`src/rtl/bcd_serial_alu_if.sv`:
```
// Operand/result bundle for the digit-serial BCD unit.
// The master drives a request and the slave returns the held result.
interface bcd_serial_alu_if #(
    parameter int DIGITS = 3
);
    logic                  start;
    logic [1:0]            op_code;
    logic [4*DIGITS-1:0]   a_bcd;
    logic                  a_sign;
    logic [4*DIGITS-1:0]   b_bcd;
    logic                  b_sign;
    logic                  busy;
    logic                  done;
    logic [4*DIGITS-1:0]   result_bcd;
    logic                  result_sign;
    logic                  overflow;
    logic                  invalid;

    modport master (
        output start, op_code, a_bcd, a_sign, b_bcd, b_sign,
        input  busy, done, result_bcd, result_sign, overflow, invalid
    );

    modport slave (
        input  start, op_code, a_bcd, a_sign, b_bcd, b_sign,
        output busy, done, result_bcd, result_sign, overflow, invalid
    );
endinterface

```
`src/rtl/bcd_serial_alu.sv`:
```
// Digit-serial sign-magnitude BCD add / subtract / pass unit.
// One digit per clock, LS digit first; a negative partial difference is
// turned into its ten's complement in a second serial pass (FIX).
module bcd_serial_alu #(
    parameter int DIGITS = 3
) (
    input  logic             clock,
    input  logic             reset_n,
    bcd_serial_alu_if.slave  bus
);
    localparam int IW = (DIGITS > 1) ? $clog2(DIGITS) : 1;

    typedef enum logic [2:0] {IDLE, CHECK, RUN, FIX, DONE} state_t;

    state_t                    state_q, state_d;
    logic [IW-1:0]             idx_q, idx_d;
    logic                      cy_q, cy_d;
    logic [DIGITS-1:0][3:0]    a_q, a_d, b_q, b_d, acc_q, acc_d;
    logic                      sgn_q, sgn_d, sub_q, sub_d;
    logic                      busy_q, busy_d, done_q, done_d;
    logic [DIGITS-1:0][3:0]    result_bcd_q, result_bcd_d;
    logic                      result_sign_q, result_sign_d;
    logic                      overflow_q, overflow_d, invalid_q, invalid_d;

    logic                      bad_in, last, cy_n, eff_a_sign, eff_b_sign;
    logic [3:0]                da, db, dr, dig;
    logic [4:0]                sum, dif, cpl;

    // Flag any non-decimal nibble on the incoming operands.
    always_comb begin
        bad_in = 1'b0;
        for (int i = 0; i < DIGITS; i++) begin
            if (bus.a_bcd[4*i +: 4] > 4'd9 || bus.b_bcd[4*i +: 4] > 4'd9)
                bad_in = 1'b1;
        end
    end

    // Next-state, per-digit arithmetic and result capture.
    always_comb begin
        state_d       = state_q;
        idx_d         = idx_q;
        cy_d          = cy_q;
        a_d           = a_q;
        b_d           = b_q;
        acc_d         = acc_q;
        sgn_d         = sgn_q;
        sub_d         = sub_q;
        busy_d        = busy_q;
        done_d        = 1'b0;
        result_bcd_d  = result_bcd_q;
        result_sign_d = result_sign_q;
        overflow_d    = overflow_q;
        invalid_d     = invalid_q;
        dig           = 4'd0;
        cy_n          = 1'b0;

        // pass B borrows B's sign for the zeroed A; subtract flips B's sign
        eff_a_sign = (bus.op_code == 2'b11) ? bus.b_sign : bus.a_sign;
        eff_b_sign = bus.b_sign ^ (bus.op_code == 2'b01);

        da   = a_q[idx_q];
        db   = b_q[idx_q];
        dr   = acc_q[idx_q];
        sum  = {1'b0, da} + {1'b0, db} + {4'b0, cy_q};
        dif  = {1'b0, da} - {1'b0, db} - {4'b0, cy_q};
        cpl  = {1'b0, 4'd9 - dr} + {4'b0, cy_q};
        last = (idx_q == IW'(DIGITS - 1));

        case (state_q)
            IDLE: begin
                if (bus.start) begin
                    if (bad_in) begin
                        state_d       = DONE;
                        done_d        = 1'b1;
                        result_bcd_d  = '0;
                        result_sign_d = 1'b0;
                        overflow_d    = 1'b0;
                        invalid_d     = 1'b1;
                    end else begin
                        state_d = CHECK;
                        busy_d  = 1'b1;
                        a_d     = (bus.op_code == 2'b11) ? '0 : bus.a_bcd;
                        b_d     = (bus.op_code == 2'b10) ? '0 : bus.b_bcd;
                        sgn_d   = eff_a_sign;
                        sub_d   = (eff_a_sign != eff_b_sign);
                        idx_d   = '0;
                        cy_d    = 1'b0;
                        acc_d   = '0;
                    end
                end
            end
            CHECK, RUN: begin
                if (sub_q) begin
                    cy_n = dif[4];
                    dig  = cy_n ? 4'(dif + 5'd10) : dif[3:0];
                end else begin
                    cy_n = (sum > 5'd9);
                    dig  = cy_n ? 4'(sum - 5'd10) : sum[3:0];
                end
                acc_d[idx_q] = dig;
                cy_d         = cy_n;
                idx_d        = idx_q + IW'(1);
                state_d      = RUN;
                if (last) begin
                    idx_d = '0;
                    if (sub_q && cy_n) begin
                        state_d = FIX;
                        cy_d    = 1'b1;
                    end else begin
                        state_d       = DONE;
                        done_d        = 1'b1;
                        busy_d        = 1'b0;
                        result_bcd_d  = acc_d;
                        overflow_d    = !sub_q && cy_n;
                        invalid_d     = 1'b0;
                        // zero magnitude is never negative unless it wrapped
                        result_sign_d = (acc_d == '0 && !(!sub_q && cy_n)) ? 1'b0 : sgn_q;
                    end
                end
            end
            FIX: begin
                cy_n         = (cpl > 5'd9);
                dig          = cy_n ? 4'(cpl - 5'd10) : cpl[3:0];
                acc_d[idx_q] = dig;
                cy_d         = cy_n;
                idx_d        = idx_q + IW'(1);
                if (last) begin
                    idx_d         = '0;
                    state_d       = DONE;
                    done_d        = 1'b1;
                    busy_d        = 1'b0;
                    result_bcd_d  = acc_d;
                    overflow_d    = 1'b0;
                    invalid_d     = 1'b0;
                    result_sign_d = (acc_d == '0) ? 1'b0 : ~sgn_q;
                end
            end
            DONE:    state_d = IDLE;
            default: state_d = IDLE;
        endcase
    end

    // State and output registers; reset aborts any operation in flight.
    always_ff @(posedge clock or negedge reset_n) begin
        if (!reset_n) begin
            state_q       <= IDLE;
            idx_q         <= '0;
            cy_q          <= 1'b0;
            a_q           <= '0;
            b_q           <= '0;
            acc_q         <= '0;
            sgn_q         <= 1'b0;
            sub_q         <= 1'b0;
            busy_q        <= 1'b0;
            done_q        <= 1'b0;
            result_bcd_q  <= '0;
            result_sign_q <= 1'b0;
            overflow_q    <= 1'b0;
            invalid_q     <= 1'b0;
        end else begin
            state_q       <= state_d;
            idx_q         <= idx_d;
            cy_q          <= cy_d;
            a_q           <= a_d;
            b_q           <= b_d;
            acc_q         <= acc_d;
            sgn_q         <= sgn_d;
            sub_q         <= sub_d;
            busy_q        <= busy_d;
            done_q        <= done_d;
            result_bcd_q  <= result_bcd_d;
            result_sign_q <= result_sign_d;
            overflow_q    <= overflow_d;
            invalid_q     <= invalid_d;
        end
    end

    assign bus.busy        = busy_q;
    assign bus.done        = done_q;
    assign bus.result_bcd  = result_bcd_q;
    assign bus.result_sign = result_sign_q;
    assign bus.overflow    = overflow_q;
    assign bus.invalid     = invalid_q;
endmodule

```
`src/flat_wrapper.sv`:
```
// flat-port wrapper written by rule: the top's interface ports become plain ports
module bcd_serial_alu_flat 
#(
    parameter int DIGITS = 3
)
  (clock, reset_n, bus_start, bus_op_code, bus_a_bcd, bus_a_sign, bus_b_bcd, bus_b_sign, bus_busy, bus_done, bus_result_bcd, bus_result_sign, bus_overflow, bus_invalid);
  bcd_serial_alu_if #(.DIGITS(DIGITS)) bus_i ();
  input  logic clock;
  input  logic reset_n;
  input wire logic [$bits(bus_i.start)-1:0] bus_start;
  input wire logic [$bits(bus_i.op_code)-1:0] bus_op_code;
  input wire logic [$bits(bus_i.a_bcd)-1:0] bus_a_bcd;
  input wire logic [$bits(bus_i.a_sign)-1:0] bus_a_sign;
  input wire logic [$bits(bus_i.b_bcd)-1:0] bus_b_bcd;
  input wire logic [$bits(bus_i.b_sign)-1:0] bus_b_sign;
  output wire logic [$bits(bus_i.busy)-1:0] bus_busy;
  output wire logic [$bits(bus_i.done)-1:0] bus_done;
  output wire logic [$bits(bus_i.result_bcd)-1:0] bus_result_bcd;
  output wire logic [$bits(bus_i.result_sign)-1:0] bus_result_sign;
  output wire logic [$bits(bus_i.overflow)-1:0] bus_overflow;
  output wire logic [$bits(bus_i.invalid)-1:0] bus_invalid;
  assign bus_i.start = bus_start;
  assign bus_i.op_code = bus_op_code;
  assign bus_i.a_bcd = bus_a_bcd;
  assign bus_i.a_sign = bus_a_sign;
  assign bus_i.b_bcd = bus_b_bcd;
  assign bus_i.b_sign = bus_b_sign;
  assign bus_busy = bus_i.busy;
  assign bus_done = bus_i.done;
  assign bus_result_bcd = bus_i.result_bcd;
  assign bus_result_sign = bus_i.result_sign;
  assign bus_overflow = bus_i.overflow;
  assign bus_invalid = bus_i.invalid;
  bcd_serial_alu #(.DIGITS(DIGITS)) u_core (.clock(clock), .reset_n(reset_n), .bus(bus_i));
endmodule
```
`config.mk`:
```
export PLATFORM = asap7
export DESIGN_NAME = bcd_serial_alu_flat
export DESIGN_NICKNAME = d
export VERILOG_FILES = /design/src/rtl/bcd_serial_alu_if.sv /design/src/rtl/bcd_serial_alu.sv /design/src/flat_wrapper.sv
export SDC_FILE = /design/constraint.sdc
export NUM_CORES = 1
export LEC_CHECK = 0
export ABC_AREA = 1
export BUFFER_PORTS_ARGS = -buffer_cell BUFx4_ASAP7_75t_R
export CAP_MARGIN = 20
export CORE_ASPECT_RATIO = 1.75
export CORE_MARGIN = 1.5
export CORE_UTILIZATION = 36
export CORNER = WC
export CTS_CLUSTER_SIZE = 8
export DETAILED_ROUTE_END_ITERATION = 8
export GPL_ROUTABILITY_DRIVEN = 0
export PLACE_DENSITY = 0.54
export SETUP_SLACK_MARGIN = 15.0
export SLEW_MARGIN = 30
export SYNTH_ARGS = -nofsm -noshare
export SYNTH_HDL_FRONTEND = slang
export SYNTH_SLANG_ARGS = --single-unit
```
`constraint.sdc`:
```
# times in ps, capacitances in fF
create_clock -name clock -period 1350 [get_ports clock]
set_clock_uncertainty 15 [all_clocks]
set_input_delay 135 -clock clock [delete_from_list [all_inputs] [get_ports clock]]
set_output_delay 135 -clock clock [all_outputs]
set_load 5 [all_outputs]
```
# --- Yosys cells after proc, flatten, opt, wreduce, memory -nomap -nowiden ---
# Cells that the tools add are included.
totals:
  word_cells: 154
  in_bits: 31
  register_bits: 61
  out_inout_bits: 17
classes:
  addsub: 10
  magnitude_cmp: 10
  reduce_logical: 22
  bitwise: 3
  n_eq_ne: 14
  mux: 73
op_table:
  columns: ["op", "count"]
  rows:
  - ["2-to-1 mux 12 bit", 9]
  - ["case mux 12 bit (3 select lines)", 2]
  - ["2-to-1 mux 4 bit", 9]
  - ["2-to-1 mux 1 bit", 31]
  - ["binary-select mux 4 bit (select 2 bit)", 3]
  - ["bitwise mux 12 bit", 2]
  - ["greater-than comparator 4 bit, second input constant", 6]
  - ["logical NOT 12 bit", 2]
  - ["case mux 1 bit (3 select lines)", 6]
  - ["2-to-1 mux 3 bit", 5]
  - ["AND reduction 6 bit", 2]
  - ["greater-than comparator 5 x 4 -> 1 bit, second input constant", 2]
  - ["case mux 3 bit (3 select lines)", 1]
  - ["AND reduction 3 bit", 3]
  - ["demux 4 bit (select 2 bit)", 1]
  - ["subtractor 4 bit, second input constant", 2]
  - ["equality test 2 bit, second input constant", 3]
  - ["equality test 3 x 2 -> 1 bit, second input constant", 2]
  - ["2-to-1 mux 2 bit", 3]
  - ["!= test 2 x 1 -> 1 bit, second input constant", 3]
  - ["!= test 2 bit, second input constant", 3]
  - ["adder 4 x 1 -> 5 bit", 1]
  - ["adder 4 x 4 -> 5 bit", 1]
  - ["adder 5 x 1 -> 5 bit", 1]
  - ["other kinds (22)", 29]

# --- Longest topological paths before layout ---
# Gate-level depths: netlist of the first run.
depth:
  word_depth: 15
  mapped_depth: 24
  depth_no_buf: 21

# --- Least setup slack after synthesis of the first run ---
# No wires, ideal clock.
synth_timing:
  path_type: "flip-flop to flip-flop"
  startpoint: "register u_core.idx_q[0]"
  endpoint: "register u_core.result_sign_q (netlist: u_core.bus.result_sign)"
  required_time_ps: 1297.4
  path_stages_with_launch: 20
  setup_ps: 37.6
  arrival_time_ps: 891.8
  slack_ps: 405.6
  period_less_slack_ps: 944.4
  n_path_buf: 2
  path_cell_list: "DFFASRHQNx1 > BUFx6f > NOR2x1 > BUFx2 > AOI22x1 > AND2x2 > INVx1 > FAx1 > INVx1 > FAx1 > INVx1 > AOI21x1 > OAI21x1 > AND2x2 > OAI21x1 > OAI21x1 > NOR2x1 > NAND2x1 > OAI21x1 > AOI21x1"
synth_via:
  elab_chain_len: 15
  elab_cells_between_ends: 48
  cone_classes: "9 x add/sub; 4 x order compare; 4 x eq/ne; 23 x mux; 8 x reduce/logical"
synth_lines:
  columns: ["element", "line", "text"]
  rows:
  - ["start, declared", "bcd_serial_alu.sv:16", "logic [IW-1:0] idx_q, idx_d;"]
  - ["start signal, assigned", "bcd_serial_alu.sv:162", "idx_q <= idx_d;"]
  - ["binary-select mux 4 bit (select 2 bit), on equally long branches", "bcd_serial_alu.sv:61, bcd_serial_alu.sv:62", null]
  - ["2-to-1 mux 4 bit, on equally long branches", "bcd_serial_alu.sv:61, bcd_serial_alu.sv:62", null]
  - ["adder 4 x 4 -> 5 bit / subtractor 4 x 4 -> 5 bit (equally long branches)", "bcd_serial_alu.sv:64, bcd_serial_alu.sv:65", null]
  - ["adder 5 x 1 -> 5 bit / subtractor 5 x 1 -> 5 bit (equally long branches)", "bcd_serial_alu.sv:64, bcd_serial_alu.sv:65", null]
  - ["subtractor 4 bit (tied with other cells)", "bcd_serial_alu.sv:98", "dig = cy_n ? 4'(sum - 5'd10) : sum[3:0];"]
  - ["2-to-1 mux 4 bit, on equally long branches", "bcd_serial_alu.sv:98, bcd_serial_alu.sv:95", null]
  - ["2-to-1 mux 4 bit", "bcd_serial_alu.sv:93", "if (sub_q) begin"]
  - ["2-to-1 mux 4 bit", "bcd_serial_alu.sv:69", "case (state_q)"]
  - ["bitwise mux 12 bit", "bcd_serial_alu.sv:100", "acc_d[idx_q] = dig;"]
  - ["logical NOT 12 bit", "bcd_serial_alu.sv:117", "result_sign_d = (acc_d == '0 && !(!sub_q && cy_n)) ? 1'b0 : sgn_q;"]
  - ["logical AND 1 bit", "bcd_serial_alu.sv:117", null]
  - ["2-to-1 mux 1 bit", "bcd_serial_alu.sv:117", null]
  - ["2-to-1 mux 1 bit", "bcd_serial_alu.sv:106", "if (sub_q && cy_n) begin"]
  - ["2-to-1 mux 1 bit", "bcd_serial_alu.sv:104", "if (last) begin"]
  - ["case mux 1 bit (3 select lines)", "bcd_serial_alu.sv:69", null]
  - ["end signal, assigned", "bcd_serial_alu.sv:172", "result_sign_q <= result_sign_d;"]
  - ["end, declared", "bcd_serial_alu.sv:22", "logic result_sign_q, result_sign_d;"]
# Several ways; a longest one is shown, not always the timed one. The select of a mux whose other input is x is not followed.
# A chain may end at the register's enable or synchronous reset.

# --- Worst setup path after layout of the first run ---
# Same ends and word-level chain as after synthesis.

==> results of run 1 <==
-- worst paths after layout --
path	from	endpoint	slack, ps	cells past startpoint
max	u_core.idx_q[0]	u_core.bus.result_sign	313	18
min	reset_n	u_core.bus.result_bcd[1]	34	1
max reg2reg	u_core.idx_q[0]	u_core.bus.result_sign	313	18
min reg2reg	u_core.b_q[3]	u_core.b_q[3]	69	1
max in group asynchronous	reset_n	u_core.state_q[1]	1196	2
min in group clock	u_core.b_q[3]	u_core.b_q[3]	69	1
-- cells by family after synthesis --
logic type      synth area share, %
compound gates                 25.6
xor+xnor                       1.26
fa+ha+maj                      2.13
buf+inv                        11.0
flops                          36.3
other cells                  0.0687
simple gates                   23.6
-- critical path: stages, from the launching register on --
cell         delay, ps
DFFASRHQNx1        175
NAND2x2            128
NOR2x1              41
INVx1               18
AND2x2              37
INVx1               21
FAx1                36
INVx1               39
MAJx2               51
AO21x1              37
FAx1               138
OAI21x1             66
AND2x2              48
OAI21x1             24
OAI21x1             31
NOR2x1              31
NAND2x1             26
OAI21x1             17
AOI21x1             19
-- metal layers --
metal | vias to the layer above | track usage, % | share of wire [%]
M7 | - | 0 | 0
M6 | 0 | 0 | 0
M5 | 2 | 2.29 | 3.3
M4 | 39 | 1.60 | 4.4
M3 | 136 | 15.8 | 59
M2 | 2491 | 11.5 | 33
M1 | 1786 | - | -
-- cell usage after synthesis (2+ instances only) --
cell and n:
AND2x2 16, AND2x4 2, AND3x1 18, AO21x1 51, AO21x2 8, AO221x1 4
AO22x1 3, AOI21x1 20, AOI22x1 11, BUFx12f 3, BUFx2 14, BUFx6f 3
DFFASRHQNx1 61, FAx1 6, INVx1 101, INVx2 2, NAND2x1 44, NOR2x1 58
NOR2x2 2, NOR3x1 2, OA211x2 3, OA21x2 5, OAI21x1 42, OR3x1 20
XOR2x2 4
-- flip-flops by register name, indices dropped and copies added (netlist names), 2 cells and up --
name	flops
u_core.a_q	12
u_core.state_q	3
u_core.bus.result_bcd	12
u_core.acc_q	12
u_core.b_q	12
u_core.idx_q	2
-- power by group through the flow --
stage	clock network, mW	logic [mW]	registers (mW)
2_1_floorplan	0	0.216	0.0669
3_3_place_gp	0	0.235	0.0715
3_5_place_dp	0	0.237	0.0718
4_1_cts	0.0339	0.238	0.0708
5_1_grt	0.0352	0.256	0.0716
6_report	0.0331	0.242	0.0706
-- layout make-up --
| type | count | area, sq um | area share [%] |
|---|---|---|---|
| well taps | 128 | 3.73 | 4.93 |
| inverters | 105 | 4.75 | 6.28 |
| repair buffers | 58 | 6.07 | 8.01 |
| clock buffers | 12 | 1.47 | 1.95 |
| tie cells | 61 | 2.67 | 3.53 |
| multi-input cells | 327 | 33.5 | 44.3 |
| clock inverters | 4 | 0.350 | 0.462 |
| flip-flops and latches | 61 | 23.1 | 30.6 |
==> results.md, run 1 <==
* Htree depth at 3
* CP Max Fanout at 20
* Non-filler instance count after layout at 756
* Worst EP required at approximately 1400 ps
* Tmin final at 1037 ps
* Final worst slack at 313 ps
* Final Util at 43.8%
* Hold-fix buffers at CTS at 0
* Post-route cell area at 75.7 sq um
* Int Power at 0.168 mW
* Vias in the first global route at 4451
* WL final at 1.38 mm
* Power Dens Cells at approximately 4600 mW/mm^2
* Top cells by area, synth: DFFASRHQNx1 36%, NOR2x1 8.0%, OAI21x1 7.7%
* Vias at roughly 4500
* M3 Routed Length at 816 microns
* Final hold slack at 34.5 ps
* CTS tree: built
* Area after DPL at 73.6 sq um
* Post-synthesis cell count at 514
* Clk slew on worst S/H paths at 33 ps
* Worst EP arrival at 1084 ps
* Residual DRC at 0
* M4 WL at around 60 microns
* P_sw at 0.177 mW
* FP Rows at 64
* Slew HR at between 30 and 40%
* Kind of critical path: reg -> reg
* Most used DFF post-synth: DFFASRHQNx1
* Synth-to-Final Area Change at 18.8%
* IO buf count at 47
* Drt first-iter violations at 103
* Core region area at approximately 170 sq um
* Post-Syn Area at around 64 sq um
* M2 wire length at 457 microns
* CP Capture Type: register
* Slew Limit Fails at 0
* Total CTS buffers at 9
* Net count, final at 660
* GRT overflow at 0
* Comb pwr share at 70.0%
* Initial DRT Pass Iterations at 4
* Synth unique cells at 36
* Die width at 13.1 microns
* Slew @ Worst Pin at 213 ps
* Peak Freq at 0.965 GHz
* Yosys reg bits at 61
* Largest net degree at the start of global routing at 29
* N_diodes at 0
* Worst skew pair latency at between 90 and 100 ps
* Outcome: complete, no violations
* GRT Total Usage at around 6.5%
* Post-Syn Area per Cell at 0.124 sq um
* First-pass GRT wire length at 2.21 mm
* Design Power at 0.346 mW
* Hold Vio Cnt, Final at 0
* Cts repair resizes at 0
* Post-CTS setup buffer count at 0
* RSZ-0062 raised after global routing: false
* Clock power frac at 9.6%
* # IOs at 48
* Sequential share of the synthesized area at 36.3%
* Initial core utilization at 36.9%
* Final period util at between 70 and 80%
* Pre-CTS setup slack at 308 ps
* # setup viols final at 0
* Critical Path Start Type: register
* Placed insts at 737
* Sink Count at 61
* Ys async rst share at 100%
* Layout cell share with drive strength beyond 1 at 19.4%
* Hold Path Class: in -> async
* Peak VDD IR at 1.55 mV
* Most common cell after layout, fill and taps aside: INVx1
* Final ANT Viol Nets at 0
* Sequential share of power at 20.4%
* Number of fill cells in the layout at 951
* Setup_tns at 0 ps
* Clock root cell: BUFx4
* Hpwl dp at 1.15 mm
* Number of synthesis warnings at 1
* Most frequent cells in the layout: 101 x INVx1, 61 x DFFASRHQNx1, 61 x TIEHIx1
* Max Cap Viol at 0
* Full die area at 269 sq um
* Vias per cell at 5.89
* Area leader, netlist: DFFASRHQNx1
* Pleak at 776 nW
* WL/cell at 1.82 microns
* Chip height at 20.6 microns
* Post-synth top area share at about 36%
* Max Buffers Root-to-Sink at 2
* Switching Fraction at 51.1%
No activity file was read; power rests on OpenSTA's default activity.
==> run 2: changes to the inputs <==
==> constraint.sdc (replaced) <==
# times in ps, capacitances in fF
create_clock -name clock -period 1020 [get_ports clock]
set_clock_uncertainty 15 [all_clocks]
set_input_delay 102 -clock clock [delete_from_list [all_inputs] [get_ports clock]]
set_output_delay 102 -clock clock [all_outputs]
set_load 5 [all_outputs]
==> results.md, run 2 (synthesis results as in run 1) <==
* Outcome: complete, no violations
* CP Max Fanout at 12 (-40%)
* Post-CTS setup buffer count at 0 (unchanged)
* FP Rows at 64 (unchanged)
* IO buf count at 47 (unchanged)
* Full die area at 269 sq um (unchanged)
* Hold-fix buffers at CTS at 0 (unchanged)
* Slew HR at 30.5% (-2.8 points)
* Comb pwr share at 70.8% (+0.8 points)
* GRT Total Usage at 6.44% (-0.10 points)
* CP Capture Type: register
* Reg2Reg Depth at 16 (-2)
* RSZ-0062 raised after global routing: false
* # setup viols final at 0 (unchanged)
* Hold Vio Cnt, Final at 0 (unchanged)
* Clk slew on worst S/H paths at 34 ps (about the same)
* Critical R2R Capture: u_core.bus.result_sign
* Hold Path Class: in -> async
* Final hold slack at 13.1 ps (-21.4 ps)
* Worst EP required at 1063 ps (-334 ps)
* Placed insts at 742 (+0.68%)
* Most common cell after layout, fill and taps aside: INVx1
* Initial core utilization at 36.9% (unchanged)
* Buf/Inv on CP at 2 (-1)
* Final period util at 89.0% (+12 points)
* WL/cell at 1.81 microns (-0.99%)
* First-pass GRT wire length at 2.18 mm (-1.3%)
* Kind of critical path: reg -> reg
* Cts repair resizes at 0 (unchanged)
* Critical Path Start Type: register
* Core region area at 173 sq um (unchanged)
* # IOs at 48 (unchanged)
* Final ANT Viol Nets at 0 (unchanged)
* Most used cell, CP: OAI21x1
* Cell family with most CP delay: compound AO/OA/AOI/OAI gates
* Slowest cell on crit path: FAx1
* Largest net degree at the start of global routing at 36 (+24%)
* Critical path cell sequence: INVx5, NAND2x2, BUFx2, NOR2x1, AO221x1, MAJx2, AO21x1, FAx1, OAI21x1, AND2x2, OAI21x1, OAI21x1, NOR2x1, NAND2x1, OAI21x1, AOI21x1
* Total CTS buffers at 9 (unchanged)
* Max Buffers Root-to-Sink at 2 (unchanged)
* Layout cell share with drive strength beyond 1 at 19.7% (+0.26 points)
* Area of the multi-input gates at 33.5 sq um (unchanged)
* FF/Latch Area at 23.1 sq um (unchanged)
* Clock power frac at 9.1% (-0.5 points)
* Pre-CTS setup slack at 125 ps (-183 ps)
* Slew Limit Fails at 0 (unchanged)
* Worst skew pair latency at 91 ps (-2 ps)
* Number of fill cells in the layout at 938 (-1.4%)
* Htree depth at 3 (unchanged)
* Vias per cell at 5.90 (+0.16%)
* R2R Setup Slk at 112 ps (-202 ps)
* Slowest stage delay, CP at 139 ps (-36 ps)
* N_diodes at 0 (unchanged)
* Max Cap Viol at 0 (unchanged)
* P_sw at 0.233 mW (+32%)
* Int Power at 0.218 mW (+30%)
* Initial DRT Pass Iterations at 4 (unchanged)
* Switching Fraction at 51.6% (+0.47 points)
* Residual DRC at 0 (unchanged)
* Clock root cell: BUFx4
* Vias in the first global route at 4358 (-2.1%)
* Tmin final at 908 ps (-128 ps)
* Worst EP arrival at 951 ps (-132 ps)
* WL final at 1.37 mm (-0.73%)
* Pleak at 765 nW (-1.5%)
* Most frequent cells in the layout: 101 x INVx1, 61 x DFFASRHQNx1, 61 x TIEHIx1
* Slew @ Worst Pin at 222 ps (+8.98 ps)
* RR Startpoint: u_core.idx_q[1]
* Final worst slack at 112 ps (-202 ps)
* GRT overflow at 0 (unchanged)
* Sequential share of power at 20.1% (-0.3 points)
* Hpwl dp at 1.14 mm (-0.25%)
* Vias at 4473 (+0.43%)
* Peak VDD IR at 1.74 mV (+12%)
* Net count, final at 662 (+0.30%)
* Sink Count at 61 (unchanged)
* Non-filler instance count after layout at 758 (+0.26%)
* Drt first-iter violations at 66 (-36%)
* CTS tree: built
* Die width at 13.1 microns (unchanged)
* Chip height at 20.6 microns (unchanged)
* Setup_tns at 0 ps (unchanged)
* Synth-to-Final Area Change at 18.2%
* Power Dens Cells at 6010 mW/mm^2 (+32%)
* Peak Freq at 1.10 GHz (+14%)
## run 2: cell types whose count changed in the layout (fill, tap and decap cells not counted), sizes merged
cell and change:
BUF +1, INV +1
## run 2: power by group through the flow
stage | clock network [mW] | registers, mW | logic (mW)
floorplan | 0 | 0.0885 | 0.286
detailed placement | 0 | 0.0926 | 0.321
CTS | 0.0418 | 0.0914 | 0.321
finish | 0.0410 | 0.0911 | 0.320
global placement | 0 | 0.0926 | 0.315
global route | 0.0439 | 0.0926 | 0.338
## run 2: cell type report
class	count	share of cell area [%]
clock buffer	11	1.69
clock inverter	5	0.543
multi-input combinational	327	44.5
sequential	61	30.7
tap	128	4.96
timing repair buffer	60	7.67
inverter	105	6.32
tie	61	3.55
## run 2: routing by layer
layer  track usage, %  vias up  share of wire, %  wire length, microns
M7                  0        -                 0                     0
M6                  0        0                 0                     0
M5               1.69        0               2.6                    36
M4               1.61       32               4.3                    59
M3               15.8      146                60                   826
M2               11.5     2505                33                   447
M1                  -     1790                 -                     -
## run 2: through the flow
step | power (mW) | utilization, % | cell area, sq um
3_3_place_gp | 0.407 | 42.4 | 73.2
6_report | 0.453 | 43.6 | 75.2
5_1_grt | 0.474 | 43.6 | 75.2
4_1_cts | 0.455 | 43.6 | 75.2
2_1_floorplan | 0.375 | - | 66.3
3_5_place_dp | 0.414 | 42.6 | 73.6
## run 2: how the worst max path moves through the flow
stage / cells after the start / start / slack (ps) / end
detailed placement: 15 / u_core.idx_q[0] / 125 / u_core.bus.result_sign
finish: 16 / u_core.idx_q[1] / 112 / u_core.bus.result_sign
global route: 16 / u_core.idx_q[1] / 82 / u_core.bus.result_sign
CTS: 16 / u_core.idx_q[1] / 115 / u_core.bus.result_sign
floorplan: 19 / u_core.idx_q[0] / 76 / u_core.bus.result_sign
global placement: 15 / u_core.idx_q[0] / 133 / u_core.bus.result_sign
==> run 3: changes to the inputs <==
--- a/config.mk
+++ b/config.mk
@@ -6,16 +6,17 @@
 export NUM_CORES = 1
 export LEC_CHECK = 0
 export ABC_AREA = 1
-export BUFFER_PORTS_ARGS = -buffer_cell BUFx4_ASAP7_75t_R
 export CAP_MARGIN = 20
 export CORE_ASPECT_RATIO = 1.75
 export CORE_MARGIN = 1.5
 export CORE_UTILIZATION = 36
 export CORNER = WC
+export CTS_CLUSTER_DIAMETER = 8
 export CTS_CLUSTER_SIZE = 8
 export DETAILED_ROUTE_END_ITERATION = 8
+export DONT_BUFFER_PORTS = 1
 export GPL_ROUTABILITY_DRIVEN = 0
-export PLACE_DENSITY = 0.54
+export PLACE_DENSITY = 0.52
 export SETUP_SLACK_MARGIN = 15.0
 export SLEW_MARGIN = 30
 export SYNTH_ARGS = -nofsm -noshare
==> results.md, run 3 (synthesis results as in run 1) <==
* Outcome: complete, no violations
* Final period util at 88.6% (-0.44 points)
* Full die area at 269 sq um (unchanged)
* Worst skew pair latency at 91 ps (about the same)
* Slew HR at 32.8% (+2.3 points)
* GRT Total Usage at 6.38% (-0.065 points)
* Synth-to-Final Area Change at 11.3%
* CP Capture Type: register
* Hpwl dp at 1.12 mm (-2.1%)
* Initial core utilization at 36.9% (unchanged)
* Sink Count at 61 (unchanged)
* CP Max Fanout at 12 (unchanged)
* Clock power frac at 9.7% (+0.6 points)
* Final Util at 41.1% (-2.5 points)
* Critical Path Start Type: register
* Switching Fraction at 51.1% (-0.43 points)
* Net count, final at 618 (-6.6%)
* IO buf count at 0 (-100%)
* RSZ-0062 raised after global routing: false
* # setup viols final at 0 (unchanged)
* WL final at 1.37 mm (unchanged)
* Worst EP required at 1063 ps (about the same)
* P_sw at 0.230 mW (-1.3%)
* Drt first-iter violations at 116 (+76%)
* Hold Vio Cnt, Final at 0 (unchanged)
* Worst EP arrival at 946 ps (-5 ps)
* Max Cap Viol at 0 (unchanged)
* Slowest stage delay, CP at 140 ps (about the same)
* Die width at 13.1 microns (unchanged)
* Slowest cell on crit path: FAx1
* Hold path cells at 2
* Hold Path Class: in -> reg
* Non-filler instance count after layout at 712 (-6.1%)
* Initial DRT Pass Iterations at 3 (-1)
* Residual DRC at 0 (unchanged)
* Design Power at 0.450 mW (-0.49%)
* N_diodes at 0 (unchanged)
* Slew Limit Fails at 0 (unchanged)
* Htree depth at 3 (unchanged)
* GRT overflow at 0 (unchanged)
* Buf/Inv on CP at 1 (-1)
* Layout cell share with drive strength beyond 1 at 13.4% (-6.3 points)
* Vias at 4358 (-2.6%)
* Clock root cell: BUFx4
* Kind of critical path: reg -> reg
* Max Buffers Root-to-Sink at 2 (unchanged)
* Tmin final at 904 ps (-4.44 ps)
* Final ANT Viol Nets at 0 (unchanged)
* Sequential share of power at 20.3% (+0.2 points)
* Placed insts at 690 (-7.0%)
* Power Dens Cells at 6350 mW/mm^2 (+5.7%)
* Reg2Reg Depth at 15 (-1)
* Slew @ Worst Pin at 215 ps (-7.31 ps)
* FP Rows at 64 (unchanged)
* Total CTS buffers at 9 (unchanged)
* Comb pwr share at 70.0% (-0.8 points)
* Crit. path cell count at 15 (-1)
* Critical path cell sequence: NAND2x2, BUFx2, NOR2x1, AO221x1, MAJx2, AO21x1, FAx1, OAI21x1, AND2x2, OAI21x1, OAI21x1, NOR2x1, NAND2x1, OAI21x1, AOI21x1
* CTS tree: built
* Int Power at 0.219 mW (+0.45%)
* Most used cell, CP: OAI21x1
* Setup_tns at 0 ps (unchanged)
* Vias per cell at 6.12 (+3.7%)
* Largest net degree at the start of global routing at 62 (+72%)
* # IOs at 48 (unchanged)
* Chip height at 20.6 microns (unchanged)
* WL/cell at 1.92 microns (+6.5%)
* Core region area at 173 sq um (unchanged)
* Cell family with most CP delay: compound AO/OA/AOI/OAI gates
* Peak VDD IR at 1.51 mV (-13%)
* Most frequent cells in the layout: 101 x INVx1, 61 x DFFASRHQNx1, 61 x TIEHIx1
* Peak Freq at 1.11 GHz (+0.49%)
* Pleak at 662 nW (-13%)
* Clk slew on worst S/H paths at 31 ps (-3 ps)
* Most common cell after layout, fill and taps aside: INVx1
* Vias in the first global route at 4227 (-3.0%)
* First-pass GRT wire length at 2.15 mm (-1.6%)
-- run 3: cell count changes in the layout (fill, tap and decap cells not counted) --
cell    change
BUFx4      -47
INVx3       -4
BUFx2       +3
BUFx10      +2
BUFx3       -1
BUFx4f      +1
BUFx8       +1
INVx6       -1
-- run 3: metal layers --
layer  track usage (%)  wire, microns
M2                11.2            437
M3                14.9            803
M4                2.00             70
M5                2.46             58
M6                   0              0
M7                   0              0
-- run 3: worst paths after layout --
check,startpoint,end,slack [ps]
setup / recovery,u_core.idx_q[0],u_core.bus.result_sign,116
hold / removal,bus_start,u_core.sgn_q,8
setup reg to reg,u_core.idx_q[0],u_core.bus.result_sign,116
hold reg to reg,u_core.b_q[3],u_core.b_q[3],67
max in group asynchronous,reset_n,u_core.acc_q[8],900
min in group asynchronous,reset_n,u_core.bus.overflow,24
-- run 3: repair_timing --
item / CTS / global route
endpoints found under the hold margin: 61 / 12
endpoints found under the setup margin: 0 / 0
hold buffers: 1 / 2
setup buffers: 0 / 0
-- run 3: final cells by class --
cell class,instances,area [sq um]
Tap cell,128,3.73
Multi-Input combinational cell,327,33.5
Fill cell,967,102
Sequential cell,61,23.1
Inverter,105,4.75
Timing Repair Buffer,16,1.33
Tie cell,61,2.67
Clock buffer,14,1.75
-- run 3: power groups by stage --
stage / Sequential, mW / Combinational (mW) / Clock [mW]
finish: 0.0915 / 0.315 / 0.0437
global route: 0.0931 / 0.331 / 0.0461
CTS: 0.0918 / 0.310 / 0.0446
detailed placement: 0.0931 / 0.308 / 0
global placement: 0.0927 / 0.306 / 0
floorplan: 0.0885 / 0.286 / 0
-- run 3: worst register-to-register path: cells and delay by family (launching register included) --
kind            cells  stage delay (ps)
compound gates      7              269
fa+ha+maj           2              193
buf+inv             1               82
flops               1              121
simple gates        5              192
-- run 3: per-stage QoR --
step	hold WS, ps	area (sq um)	setup slack (ps)
6_report	8.25	70.9	116
5_1_grt	3.71	70.9	81.8
4_1_cts	1.33	70.3	105
3_5_place_dp	62.9	68.4	110
3_3_place_gp	62.9	68.4	133
2_1_floorplan	58.8	66.3	75.6
